--- src/rtl/ifetch_buffer.sv ---
// ifetch_buffer: fetch stage feeding the single-cycle core from a
// two-entry tagged word buffer, refilled over a req/ready + rvalid bus.
// Ports:
//   clk, rst            clock, synchronous active-high reset
//   pc_i                core PC (bits [1:0] ignored)
//   flush_i             invalidate entries, drop any in-flight response
//   instr_o             hit word, else NOP_INSTR
//   instr_valid_o       combinational hit for pc_i (core advance enable)
//   mem_req_o           request valid toward instruction memory
//   mem_addr_o          word-aligned request address
//   mem_ready_i         request accepted when high with mem_req_o
//   mem_rvalid_i        response valid
//   mem_rdata_i         response data
//   fetch_count_o       number of accepted requests
module ifetch_buffer #(
  parameter logic        PREFETCH_EN = 1'b1,
  parameter logic [31:0] NOP_INSTR   = 32'h0000_0013
) (
  input  logic        clk,
  input  logic        rst,
  input  logic [31:0] pc_i,
  input  logic        flush_i,
  output logic [31:0] instr_o,
  output logic        instr_valid_o,
  output logic        mem_req_o,
  output logic [31:0] mem_addr_o,
  input  logic        mem_ready_i,
  input  logic        mem_rvalid_i,
  input  logic [31:0] mem_rdata_i,
  output logic [31:0] fetch_count_o
);

  typedef enum logic [1:0] {
    S_IDLE,
    S_REQ,
    S_WAIT
  } state_t;

  state_t      r_state;
  logic        r_v0;
  logic        r_v1;
  logic [29:0] r_tag0;
  logic [29:0] r_tag1;
  logic [31:0] r_data0;
  logic [31:0] r_data1;
  logic        r_lru;
  logic        r_drop;
  logic        r_req;
  logic [31:0] r_addr;
  logic [31:0] r_cnt;

  logic [29:0] w_tag;
  logic [29:0] w_ntag;
  logic        w_hit0;
  logic        w_hit1;
  logic        w_hit;
  logic        w_nhit;
  logic        w_vict;
  logic        w_unused;

  assign w_tag    = pc_i[31:2];
  assign w_ntag   = w_tag + 30'd1;
  assign w_unused = ^pc_i[1:0];

  assign w_hit0 = r_v0 && (r_tag0 == w_tag);
  assign w_hit1 = r_v1 && (r_tag1 == w_tag);
  assign w_hit  = w_hit0 || w_hit1;

  assign w_nhit = (r_v0 && (r_tag0 == w_ntag)) ||
                  (r_v1 && (r_tag1 == w_ntag));

  // Never overwrite the word the core is executing from;
  // fall back to lru when neither or both entries match.
  assign w_vict = (w_hit0 ^ w_hit1) ? w_hit0 : r_lru;

  assign instr_valid_o = w_hit;
  assign instr_o       = w_hit0 ? r_data0 :
                         w_hit1 ? r_data1 : NOP_INSTR;
  assign mem_req_o     = r_req;
  assign mem_addr_o    = r_addr;
  assign fetch_count_o = r_cnt;

  always_ff @(posedge clk) begin
    if (rst) begin
      r_state <= S_IDLE;
      r_v0    <= 1'b0;
      r_v1    <= 1'b0;
      r_tag0  <= '0;
      r_tag1  <= '0;
      r_data0 <= '0;
      r_data1 <= '0;
      r_lru   <= 1'b0;
      r_drop  <= 1'b0;
      r_req   <= 1'b0;
      r_addr  <= '0;
      r_cnt   <= '0;
    end else begin
      if (w_hit0) begin
        r_lru <= 1'b1;
      end else if (w_hit1) begin
        r_lru <= 1'b0;
      end
      case (r_state)
        S_IDLE: begin
          if (!w_hit) begin
            r_addr  <= {w_tag, 2'b00};
            r_req   <= 1'b1;
            r_state <= S_REQ;
          end else if (PREFETCH_EN && !w_nhit) begin
            r_addr  <= {w_ntag, 2'b00};
            r_req   <= 1'b1;
            r_state <= S_REQ;
          end
        end
        S_REQ: begin
          if (flush_i) begin
            r_drop <= 1'b1;
          end
          if (mem_ready_i) begin
            r_cnt   <= r_cnt + 32'd1;
            r_req   <= 1'b0;
            r_state <= S_WAIT;
          end
        end
        S_WAIT: begin
          if (flush_i) begin
            r_drop <= 1'b1;
          end
          if (mem_rvalid_i) begin
            if (!r_drop && !flush_i) begin
              if (w_vict) begin
                r_v1    <= 1'b1;
                r_tag1  <= r_addr[31:2];
                r_data1 <= mem_rdata_i;
              end else begin
                r_v0    <= 1'b1;
                r_tag0  <= r_addr[31:2];
                r_data0 <= mem_rdata_i;
              end
            end
            r_drop  <= 1'b0;
            r_state <= S_IDLE;
          end
        end
        default: begin
          r_req   <= 1'b0;
          r_state <= S_IDLE;
        end
      endcase
      // Flush wins over a fill landing on the same edge.
      if (flush_i) begin
        r_v0 <= 1'b0;
        r_v1 <= 1'b0;
      end
    end
  end

endmodule

--- config.mk ---
export PLATFORM = ihp-sg13g2
export DESIGN_NAME = ifetch_buffer
export DESIGN_NICKNAME = d
export VERILOG_FILES = /design/src/rtl/ifetch_buffer.sv
export SDC_FILE = /design/constraint.sdc
export NUM_CORES = 1
export LEC_CHECK = 0
export BUFFER_PORTS_ARGS = -buffer_cell sg13g2_buf_2
export CAP_MARGIN = 20
export CORE_AREA = 20 20 168 281
export CTS_BUF_LIST = sg13g2_buf_8
export CTS_CLUSTER_DIAMETER = 60
export CTS_CLUSTER_SIZE = 6
export DETAILED_ROUTE_END_ITERATION = 16
export DIE_AREA = 0 0 188 301
export GPL_ROUTABILITY_DRIVEN = 0
export GPL_TIMING_DRIVEN = 0
export PLACE_DENSITY = 0.86
export SYNTH_ARGS = -nofsm -noshare
export SYNTH_HDL_FRONTEND = slang
export SYNTH_SLANG_ARGS = --single-unit
export TNS_END_PERCENT = 50
--- constraint.sdc ---
create_clock -name clk -period 4.35 [get_ports clk]
set_clock_uncertainty 0.05 [all_clocks]
set_input_delay 0.87 -clock clk [delete_from_list [all_inputs] [get_ports clk]]
set_output_delay 0.87 -clock clk [all_outputs]
set_load 0.03 [all_outputs]
=== Word level (Yosys, flattened, before mapping) ===
Cells that the tools add are included.

* Bitwise logic cells: 3
* Reduce and logical (&&, ||, !) cells: 19
* Add/subtract/negate cells: 2
* Eq/ne operators: 10
* Muxes and demuxes: 19

{| class="wikitable"
|+ Operators with widths
! operator !! number
|-
| $mux 32 || 4
|-
| $eq 30x30->1 || 4
|-
| $add 32x1->32 const B || 1
|-
| $add 30x1->30 const B || 1
|-
| $mux 1 || 8
|-
| $mux 2 || 4
|-
| $reduce_and 4->1 || 2
|-
| $ne 2x2->1 const B || 3
|-
| $pmux 2 s3 || 1
|-
| $reduce_and 3->1 || 2
|-
| $logic_and 1x1->1 || 5
|-
| $reduce_and 2->1 || 2
|-
| $reduce_bool 2->1 || 2
|-
| $ne 3x3->1 const B || 1
|-
| $pmux 1 s3 || 1
|-
| $eq 2x1->1 const B || 1
|-
| $eq 2x2->1 const B || 1
|-
| $logic_not 1->1 || 2
|-
| $logic_not 2->1 || 1
|-
| $logic_or 1x1->1 || 2
|-
| $not 1->1 || 2
|-
| $pmux 1 s2 || 1
|-
| $reduce_or 2->1 || 1
|-
| $xor 1x1->1 || 1
|}

* Register bits: 195
* Input bits: 69
* Output and inout bits: 98
* Logic and storage cells: 65

=== Depth between registers and ports, before layout ===
Gate-level depths: netlist (run 1).

* Depth in word-level cells: 7
* Gate-level depth with buffers: 16

=== Worst setup path before layout (run 1) ===
No wires, ideal clock.

* Path kind: input port to output port
* Start point: in pc_i[10]
* End point: out instr_o[10]
* Stages on the path: 9
* Data required time: 3,430 ps
* Data arrival time: 2,271 ps
* Slack: 1,159 ps
* Buffers on the path: 4
* Path through: buf_1 -> buf_1 -> xnor2_1 -> nand3_1 -> nor4_1 -> nand2_1 -> buf_1 -> buf_1 -> o21ai_1

* Cells in the longest elaborated chain, start to end: 4
* Elaborated cells between the ends (all ways): 6
* Classes of those cells: eq/ne: 2; mux: 2; reduce/logical: 2

{| class="wikitable"
|+ RTL lines
! item !! RTL line !! RTL
|-
| from (decl) || 21 || <nowiki>input logic [31:0] pc_i,</nowiki>
|-
| $eq 30x30->1 || 66 || <nowiki>assign w_hit1 = r_v1 && (r_tag1 == w_tag);</nowiki>
|-
| $logic_and 1x1->1 || 66 ||
|-
| $mux 32 || 78 || <nowiki>w_hit1 ? r_data1 : NOP_INSTR;</nowiki>
|-
| $mux 32 * || 77 || <nowiki>assign instr_o = w_hit0 ? r_data0 :</nowiki>
|-
| to (decl) || 23 || <nowiki>output logic [31:0] instr_o,</nowiki>
|}

Mark *: on every way between the ends. The rest lies on a longest branch, timed or not.

=== Worst setup path after layout (run 1) ===
* Start point: in pc_i[6]
* End point: reg r_addr[9] (netlist: mem_addr_o[9])

* Cells in the longest elaborated chain, start to end: 6
* Elaborated cells between the ends (all ways): 15
* Classes of those cells: add/sub: 1; eq/ne: 5; mux: 2; reduce/logical: 7

{| class="wikitable"
|+ RTL lines
! item !! RTL line !! RTL
|-
| $add 30x1->30 || 62 || <nowiki>assign w_ntag = w_tag + 30'd1;</nowiki>
|-
| $eq 30x30->1 (on tied branches) || 69, 70 ||
|-
| $logic_and 1x1->1 (on tied branches) || 69, 70 ||
|-
| $logic_or 1x1->1 || 69 || <nowiki>assign w_nhit = (r_v0 && (r_tag0 == w_ntag)) ||</nowiki>
|-
| $ne 2x2->1 (no line) || - ||
|-
| $reduce_and 2->1 (no line) || - ||
|-
| to (signal assigned) || 106 || <nowiki>r_addr <= {w_tag, 2'b00};</nowiki>
|-
| to (signal assigned) || 110 || <nowiki>r_addr <= {w_ntag, 2'b00};</nowiki>
|-
| to (decl) || 49 || <nowiki>logic [31:0] r_addr;</nowiki>
|}

Parallel ways exist; a longest one is shown, timed or not. The select of a mux whose other input is x is not followed.
A chain may end at the register's enable or synchronous reset.

==> flow_summary.yaml, run 1 <==
global_routing:
  grt_pass1_vias: 11956
  antenna_found_initial: 0
  grt_pass1_wl_mm: 87.62
  grt_usage_pct: 13.96
  grt_max_degree: 17
  grt_overflow: 0
hold_path:
  min_path_cells: 2
  holdCritPathClass: "flip-flop to flip-flop"
  worstHoldStart: "r_data0[26]"
die:
  pin_count: 167
  rows: 68
  die_h_um: 301
  initial_utilization_pct: 57.54
  nWellTaps: 0
  die_w_um: 188
  dieArea_um2: 56590
  core_area_um2: 38000
timing:
  holdWs_ns: 0.2446
  finalSetupViolations: 0
  fin_tns_setup_ns: 0
  max_freq_mhz: 240.8
  finalCriticalPeriod_ns: 4.153
  finalHoldViolCount: 0
  grt_setup_unrepaired: "no"
  drv_fanout: 1
  min_period_over_period_pct: 95.46
  worstMarginPinSlew_ns: 0.4285
  finalMaxSlewViolations: 0
  relSlewSlack_pct: 82.91
clock_network:
  clock_latency_ns: 0.32
  cts_setup_buffers: 0
  cts_sinks: 193
  cts_root_buf: "buf_8"
  htree_levels: 5
  cts_resized: 0
  hold_buffers: 0
  cts_tree: "built"
  cts_buffers: 49
  cts_buffer_depth: 3
  path_clk_slew_ns: 0.03
critical_path:
  crit_top_cell: "buf_1"
  path_max_fanout: 8
  reg2reg_depth: 14
  cp-startpoint: "pc_i[6]"
  start_kind: "input pin"
  path_class: "input pin to flip-flop"
  end_kind: "flip-flop"
  crit_chain: "buf_2 > buf_4 > buf_1 > nand4_1 > nor4_1 > buf_2 > buf_1 > buf_2 > buf_1 > a21oi_1 > or4_1 > o21ai_1 > nor3_1 > a22oi_1 > and2_1 > buf_4 > buf_1 > buf_4 > buf_1 > nand3_1 > nand3_1"
  slowest_delay_ns: 0.35
  arrival_ns: 4.30
  crit_slowest_cell: "nand4_1"
  cp.required_ns: 4.50
  reg2reg_from: "r_tag0[29]"
pwr:
  clkPwrFrac_pct: 32.1
  leakage_uw: 0.8546
  switching_share_pct: 18.20
  p_sw_uw: 752.5
  powerDensity_nw_per_um2: 156.5
  power.internal_uw: 3381
  comb_power_share_pct: 8.1
  power_frac_seq_pct: 59.8
  peakVddDrop_mv: 3.545
  total_power_uw: 4135
layout:
  antenna-diode-count: 0
  syn_to_final_growth_pct: 20.84
  final_core_util_pct: 69.54
  stdcell_count: 2021
  fillerInstances: 1868
  nets: 2091
  drive_gt1_share_pct: 11.53
routing:
  wl_per_cell_um: 29.41
  ant_nets: 0
  vias: 12992
  postRouteWirelength_mm: 59.43
  avgViaCountPerCell: 6.429
  drt_iter0_drc: 1198
  drtPass1Iterations: 5
  drc: 0
logic_synthesis:
  yosys_register_bits: 193
  synth_area_um2: 21870
  synth_cells: 1539
  yosys_warnings: 1
  avgSynthCellArea_um2: 14.21
  yosysSeqAreaShare_pct: 43.24
  synth_cell_type_count: 39
status:
  status: "finished with violations"
  violations: "fanout limit"
placed_design:
  dp.cells: 1970
  hpwl_mm: 49.14
  io_buffer_count: 144
flow_run:
  cap_viol_max_count: 0
-- layout by cell type, fill, tap and decap left out, drive strengths merged --
master	netlist	final
mux2	7	7
and4	19	19
and2	24	24
and3	8	8
nor2	94	94
nor2b	22	22
nand3b	10	10
dfrbpq	193	193
a22oi	23	23
tiehi	1	193
nand4	59	59
tielo	1	2
or2	11	11
or3	2	2
buf	138	426
nand2	324	324
nand2b	20	20
a221oi	8	8
nor4	38	38
a21oi	165	165
xor2	23	23
nor3	36	36
xnor2	104	104
o21ai	61	61
inv	62	63
a21o	7	7
nand3	76	76
or4	3	3
-- metrics by stage --
stage,setup WS (ns),cell area [um^2]
6_report,0.1973,26420
5_1_grt,0.05445,26420
4_1_cts,0.3508,26420
3_5_place_dp,0.03159,25260
3_3_place_gp,0.7231,24570
2_1_floorplan,1.159,23270
-- sequential cells by signal, summed over array words and instances, names as in the netlist --
register and flops:
fetch_count_o 32, r_data0 32, r_data1 32, mem_addr_o 30
r_tag0 30, r_tag1 30, r_state 2, mem_req_o 1
r_drop 1, r_lru 1, r_v0 1, r_v1 1
-- Yosys cell counts (all sizes together) --
cell type | instances | area share, %
a22oi | 23 | 1.1
nor2b | 22 | 0.91
nand2b | 20 | 0.83
or3 | 2 | 0.12
and2 | 24 | 1.0
mux2 | 7 | 0.58
a221oi | 8 | 0.53
nor3 | 36 | 1.5
nand2 | 324 | 11
and3 | 8 | 0.46
a21o | 7 | 0.41
nor2 | 94 | 3.1
inv | 62 | 1.5
nand3 | 76 | 3.2
xnor2 | 104 | 6.9
o21ai | 61 | 2.5
tielo | 1 | 0.033
nor4 | 38 | 2.1
or2 | 11 | 0.46
and4 | 19 | 1.3
dfrbpq | 193 | 43
xor2 | 23 | 1.5
or4 | 3 | 0.20
buf | 138 | 5.2
tiehi | 1 | 0.033
nand4 | 59 | 2.9
nand3b | 10 | 0.58
a21oi | 165 | 6.9
-- power by group through the flow --
stage / clock [uW] / combinational [uW] / sequential, uW
global placement: 0 / 301 / 2490
finish: 1330 / 335 / 2470
CTS: 1330 / 327 / 2470
global route: 1400 / 362 / 2470
floorplan: 0 / 169 / 2510
detailed placement: 0 / 324 / 2490
-- worst paths after layout --
path                          to  slack [ns]
hold / removal       r_data0[26]        0.24
setup reg to reg  mem_addr_o[28]        1.46
hold reg to reg      r_data0[26]        0.24
setup / recovery   mem_addr_o[9]        0.20
-- cell families (layout without fill, tap and decap cells) --
kind of cell	after synthesis	after routing	share of synthesized area, %
buffers and inverters	200	489	6.754
AO/OA/AOI/OAI	264	264	11.48
XOR/XNOR	127	127	8.430
other	2	195	0.06638
multiplexers	7	7	0.5808
flip-flops	193	193	43.24
AND/OR/NAND/NOR	746	746	29.45
-- area by class of cell --
| cell class | count | area [um^2] | share of cell area [%] |
|---|---|---|---|
| Multi-Input combinational cell | 1144 | 10920 | 41.33 |
| Tie cell | 195 | 1415 | 5.356 |
| Inverter | 62 | 337.5 | 1.277 |
| Timing Repair Buffer | 239 | 1996 | 7.553 |
| Buffer | 138 | 1139 | 4.312 |
| Clock inverter | 1 | 5.443 | 0.02060 |
| Sequential cell | 193 | 9455 | 35.78 |
| Clock buffer | 49 | 1156 | 4.374 |
-- worst max-delay path, delay by kind of cell --
| family | cells | cell delay [ns] |
|---|---|---|
| buffers and inverters | 11 | 1.73 |
| AND/OR/NAND/NOR | 7 | 1.26 |
| AO/OA/AOI/OAI | 3 | 0.42 |
-- routing by layer --
metal / global-route usage, % / vias up / share of wire (%) / wire length, um
Metal3: 17.55 / 967 / 37 / 21720
Metal5: 0 / - / 0.39 / 232
Metal2: 38.23 / 5871 / 49 / 28930
Metal4: 3.041 / 33 / 14 / 8545
Metal1: - / 6121 / - / -
Note: power is estimated with default switching activity, not from simulation.
==> run 2, diff against run 1 <==
Settings changed: PLACE_DENSITY 0.86 to 0.92.
==> flow_summary.yaml, run 2 (synthesized netlist as in run 1, its figures left out) <==
hold_path:
  min_to: "r_data0[9]"
  min_path_cells: 2
  holdCritPathClass: "flip-flop to flip-flop"
  worstHoldStart: "r_data0[9]"
global_routing:
  use_metal4_pct: 4.389
  grt_max_degree: 17
  use_metal3_pct: 17.44
  busiest_layer: "Metal2"
  grt_overflow: 0
  grt_pass1_wl_mm: 89.70
  antenna_found_initial: 0
  grt_pass1_vias: 12010
  grt_usage_pct: 14.21
  metal2_usage_pct: 38.19
pwr:
  leakage_uw: 0.8633
  power.internal_uw: 3381
  comb_power_share_pct: 8.1
  p_sw_uw: 765.1
  total_power_uw: 4147
  switching_share_pct: 18.45
  power_frac_seq_pct: 59.6
  powerDensity_nw_per_um2: 156.9
  clkPwrFrac_pct: 32.3
  peakVddDrop_mv: 2.951
timing:
  worstMarginPinSlew_ns: 0.4334
  finalHoldViolCount: 0
  fin_tns_setup_ns: 0
  max_freq_mhz: 244.8
  drv_fanout: 1
  finalCriticalPeriod_ns: 4.085
  finalMaxSlewViolations: 0
  grt_setup_unrepaired: "no"
  finalSetupViolations: 0
  min_period_over_period_pct: 93.91
  finalWorstSetupSlack_ns: 0.2651
  relSlewSlack_pct: 82.72
routing:
  vias: 13159
  avgViaCountPerCell: 6.511
  drc: 0
  postRouteWirelength_mm: 60.62
  wl_per_cell_um: 29.99
  drt_iter0_drc: 1438
  ant_nets: 0
  drtPass1Iterations: 5
critical_path:
  crit_chain: "buf_2 > buf_4 > buf_1 > nand4_1 > nor4_1 > buf_2 > buf_1 > buf_2 > buf_1 > nand3_1 > o21ai_1 > and2_1 > nor3_1 > a22oi_1 > and2_1 > buf_4 > buf_1 > buf_4 > buf_1 > nand3_1 > nand3_1"
  crit_slowest_cell: "nand4_1"
  cp.required_ns: 4.49
  path_class: "input pin to flip-flop"
  start_kind: "input pin"
  arrival_ns: 4.23
  r2r_slack_ns: 1.46
  crit_top_cell: "buf_1"
  crit-reg2reg-capture: "r_data0[0]"
  end_kind: "flip-flop"
  slowest_delay_ns: 0.35
  path_max_fanout: 8
  reg2reg_depth: 16
  reg2reg_from: "r_tag1[21]"
die:
  core_area_um2: 38000
  dieArea_um2: 56590
  rows: 68
  die_w_um: 188
  die_h_um: 301
  pin_count: 167
  initial_utilization_pct: 57.54
  nWellTaps: 0
clock_network:
  path_clk_slew_ns: 0.03
  cts_buffer_depth: 3
  cts_tree: "built"
  cts_buffers: 49
  cts_root_buf: "buf_8"
  cts_setup_buffers: 0
  cts_resized: 0
  cts_sinks: 193
  htree_levels: 5
  clock_latency_ns: 0.32
  hold_buffers: 0
layout:
  syn_to_final_growth_pct: 20.84
  final_core_util_pct: 69.54
  nets: 2091
  layout_commonest_cell: "nand2_1"
  layout_common_cells: "nand2_1, buf_1, dfrbpq_1, tiehi, buf_2"
  drive_gt1_share_pct: 11.53
  antenna-diode-count: 0
flow_run:
  cap_viol_max_count: 0
placed_design:
  hpwl_mm: 49.19
  pre_cts_slack_ns: 0.1251
  io_buffer_count: 144
status:
  violations: "fanout limit"
  status: "finished with violations"
==> run 2: area by class of cell <==
cell class                 instances  area [um^2]
inverter                          62        337.5
tie                              195         1415
clock buffer                      49         1156
buffer                           138         1139
clock inverter                     1        5.443
sequential                       193         9455
timing repair buffer             239         1996
multi-input combinational       1144        10920
fill                            1809        11580
==> run 2: power groups by stage <==
stage | Clock, uW | Combinational, uW | Sequential [uW]
4_1_cts | 1340 | 325 | 2470
2_1_floorplan | 0 | 169 | 2510
5_1_grt | 1410 | 361 | 2470
3_3_place_gp | 0 | 298 | 2490
3_5_place_dp | 0 | 322 | 2490
6_report | 1340 | 335 | 2470
==> run 2: through the flow <==
stage	cell area (um^2)	cells	hold slack [ns]
after CTS	26420	2020	0.2477
final	26420	2021	0.2482
after global routing	26420	2021	0.2589
after global placement	24570	1876	0.2323
after detailed placement	25260	1970	0.2402
after floorplan	23270	1732	0.2238
==> run 2: critical path: cells and delay by family <==
family          cells  cell delay, ns
simple gates        8            1.30
compound gates      2            0.33
buf+inv            11            1.72
==> run 2: worst max-delay path by stage <==
| stage | startpoint | end | slack [ns] | cells after the start |
|---|---|---|---|---|
| detailed placement | pc_i[6] | mem_addr_o[9] | 0.13 | 21 |
| finish | pc_i[6] | mem_addr_o[9] | 0.27 | 21 |
| floorplan | pc_i[10] | instr_o[10] | 1.16 | 9 |
| global placement | pc_i[24] | instr_o[29] | 0.73 | 9 |
| global route | pc_i[6] | mem_addr_o[28] | 0.18 | 21 |
| CTS | pc_i[28] | instr_o[30] | 0.42 | 13 |
==> run 2: routing by layer <==
metal | wire [um] | vias up
Metal3 | 21790 | 1093
Metal5 | 180 | -
Metal1 | - | 6110
Metal4 | 10150 | 56
Metal2 | 28500 | 5900
==> run 3, diff against run 2 <==
Settings changed: HOLD_SLACK_MARGIN set to 0.03, RECOVER_POWER set to 50, TNS_END_PERCENT 50 to 5.
==> flow_summary.yaml, run 3 (synthesized netlist as in run 1, its figures left out) <==
routing:
  avgViaCountPerCell: 6.502
  ant_nets: 0
  vias: 13141
  wl_per_cell_um: 29.99
  wl_metal4_mm: 9.989
  wl_metal3_mm: 21.70
  drtPass1Iterations: 5
  postRouteWirelength_mm: 60.60
  drt_iter0_drc: 1315
  metal2_length_mm: 28.64
  drc: 0
global_routing:
  grt_pass1_vias: 12010
  metal2_usage_pct: 38.19
  grt_pass1_wl_mm: 89.70
  grt_max_degree: 17
  antenna_found_initial: 0
  grt_overflow: 0
  busiest_layer: "Metal2"
  grt_usage_pct: 14.21
  use_metal3_pct: 17.44
  use_metal4_pct: 4.389
layout:
  multi_input_area_um2: 10880
  layout_common_cells: "nand2_1, buf_1, dfrbpq_1, tiehi, a21oi_1"
  nets: 2091
  layout_commonest_cell: "nand2_1"
  register_area_um2: 9455
  antenna-diode-count: 0
  drive_gt1_share_pct: 7.867
  final_core_util_pct: 69.08
  syn_to_final_growth_pct: 20.05
  fillerInstances: 1849
timing:
  finalSetupViolations: 0
  finalCriticalPeriod_ns: 4.088
  min_period_over_period_pct: 93.97
  fin_tns_setup_ns: 0
  grt_setup_unrepaired: "no"
  max_freq_mhz: 244.6
  relSlewSlack_pct: 82.22
  drv_fanout: 1
  finalHoldViolCount: 0
  worstMarginPinSlew_ns: 0.4457
  finalMaxSlewViolations: 0
critical_path:
  r2r_slack_ns: 1.23
  reg2reg_depth: 13
  path_class: "input pin to flip-flop"
  start_kind: "input pin"
  reg2reg_from: "r_state[1]"
  cp.required_ns: 4.49
  end_kind: "flip-flop"
  path_max_fanout: 8
  arrival_ns: 4.23
  crit-reg2reg-capture: "fetch_count_o[31]"
status:
  violations: "fanout limit"
  status: "finished with violations"
clock_network:
  cts_tree: "built"
  htree_levels: 5
  cts_setup_buffers: 0
  cts_buffer_depth: 3
  clock_latency_ns: 0.32
  path_clk_slew_ns: 0.03
  cts_sinks: 193
  hold_buffers: 0
  cts_root_buf: "buf_8"
  cts_resized: 0
  cts_buffers: 49
flow_run:
  cap_viol_max_count: 0
hold_path:
  min_path_cells: 2
  holdCritPathClass: "flip-flop to flip-flop"
  worstHoldStart: "r_data0[9]"
  min_to: "r_data0[9]"
die:
  initial_utilization_pct: 57.54
  dieArea_um2: 56590
  core_area_um2: 38000
  pin_count: 167
  die_h_um: 301
  nWellTaps: 0
  die_w_um: 188
  rows: 68
pwr:
  powerDensity_nw_per_um2: 157.6
  leakage_uw: 0.8637
  peakVddDrop_mv: 2.953
placed_design:
  hpwl_mm: 49.19
  io_buffer_count: 144
run 3: cell types whose count changed in the layout (fill, tap and decap cells not counted):
cell    change
buf_1      +70
nor4_1      +3
nor4_2      -3
buf_2      -69
buf_4       -1
nor3_2      -1
nor3_1      +1
run 3: layout make-up:
cell class	instances	area share (%)
Clock inverter	1	0.02073
Sequential cell	193	36.01
Timing Repair Buffer	239	7.146
Clock buffer	49	4.402
Multi-Input combinational cell	1144	41.45
Inverter	62	1.286
Buffer	138	4.292
Tie cell	195	5.391
run 3: worst max-delay path by stage:
| stage | start | end | slack [ns] | cells after the start |
|---|---|---|---|---|
| after detailed placement | pc_i[6] | mem_addr_o[9] | 0.13 | 21 |
| after global placement | pc_i[24] | instr_o[29] | 0.73 | 9 |
| after floorplan | pc_i[10] | instr_o[10] | 1.16 | 9 |
| after CTS | pc_i[28] | instr_o[30] | 0.42 | 13 |
| after global routing | pc_i[6] | mem_addr_o[28] | 0.17 | 21 |
| final | pc_i[6] | mem_addr_o[9] | 0.26 | 21 |
run 3: power by group:
part	internal [uW]	switching, uW	total, uW
sequential	2450	24.2	2470
combinational	101	226	328
clock	826	512	1340
total	3370	763	4140
run 3: routing by layer:
metal / up-vias / part of all wire (%)
Metal4: 39 / 16
Metal3: 1091 / 36
Metal2: 5901 / 47
Metal1: 6110 / -
Metal5: - / 0.45
run 3: worst max-delay path, stage by stage:
cell and delay [ns]:
buf_2 0.06, buf_4 0.09, buf_1 0.18, nand4_1 0.36, nor4_1 0.21, buf_2 0.14, buf_1 0.17, buf_1 0.14
buf_1 0.20, nand3_1 0.19, o21ai_1 0.07, and2_1 0.14, nor3_1 0.06, a22oi_1 0.24, and2_1 0.16, buf_4 0.10
buf_1 0.23, buf_4 0.20, buf_1 0.21, nand3_1 0.14, nand3_1 0.06
run 3: through the flow:
stage	total power (uW)	setup WS (ns)	area, um^2	cells	hold slack, ns
final	4138	0.2621	26250	2021	0.2482
after global routing	4234	0.1660	26250	2021	0.2589
after CTS	4134	0.4229	26420	2020	0.2477
after detailed placement	2815	0.1251	25260	1970	0.2402
after global placement	2790	0.7254	24570	1876	0.2323
after floorplan	2683	1.159	23270	1732	0.2238
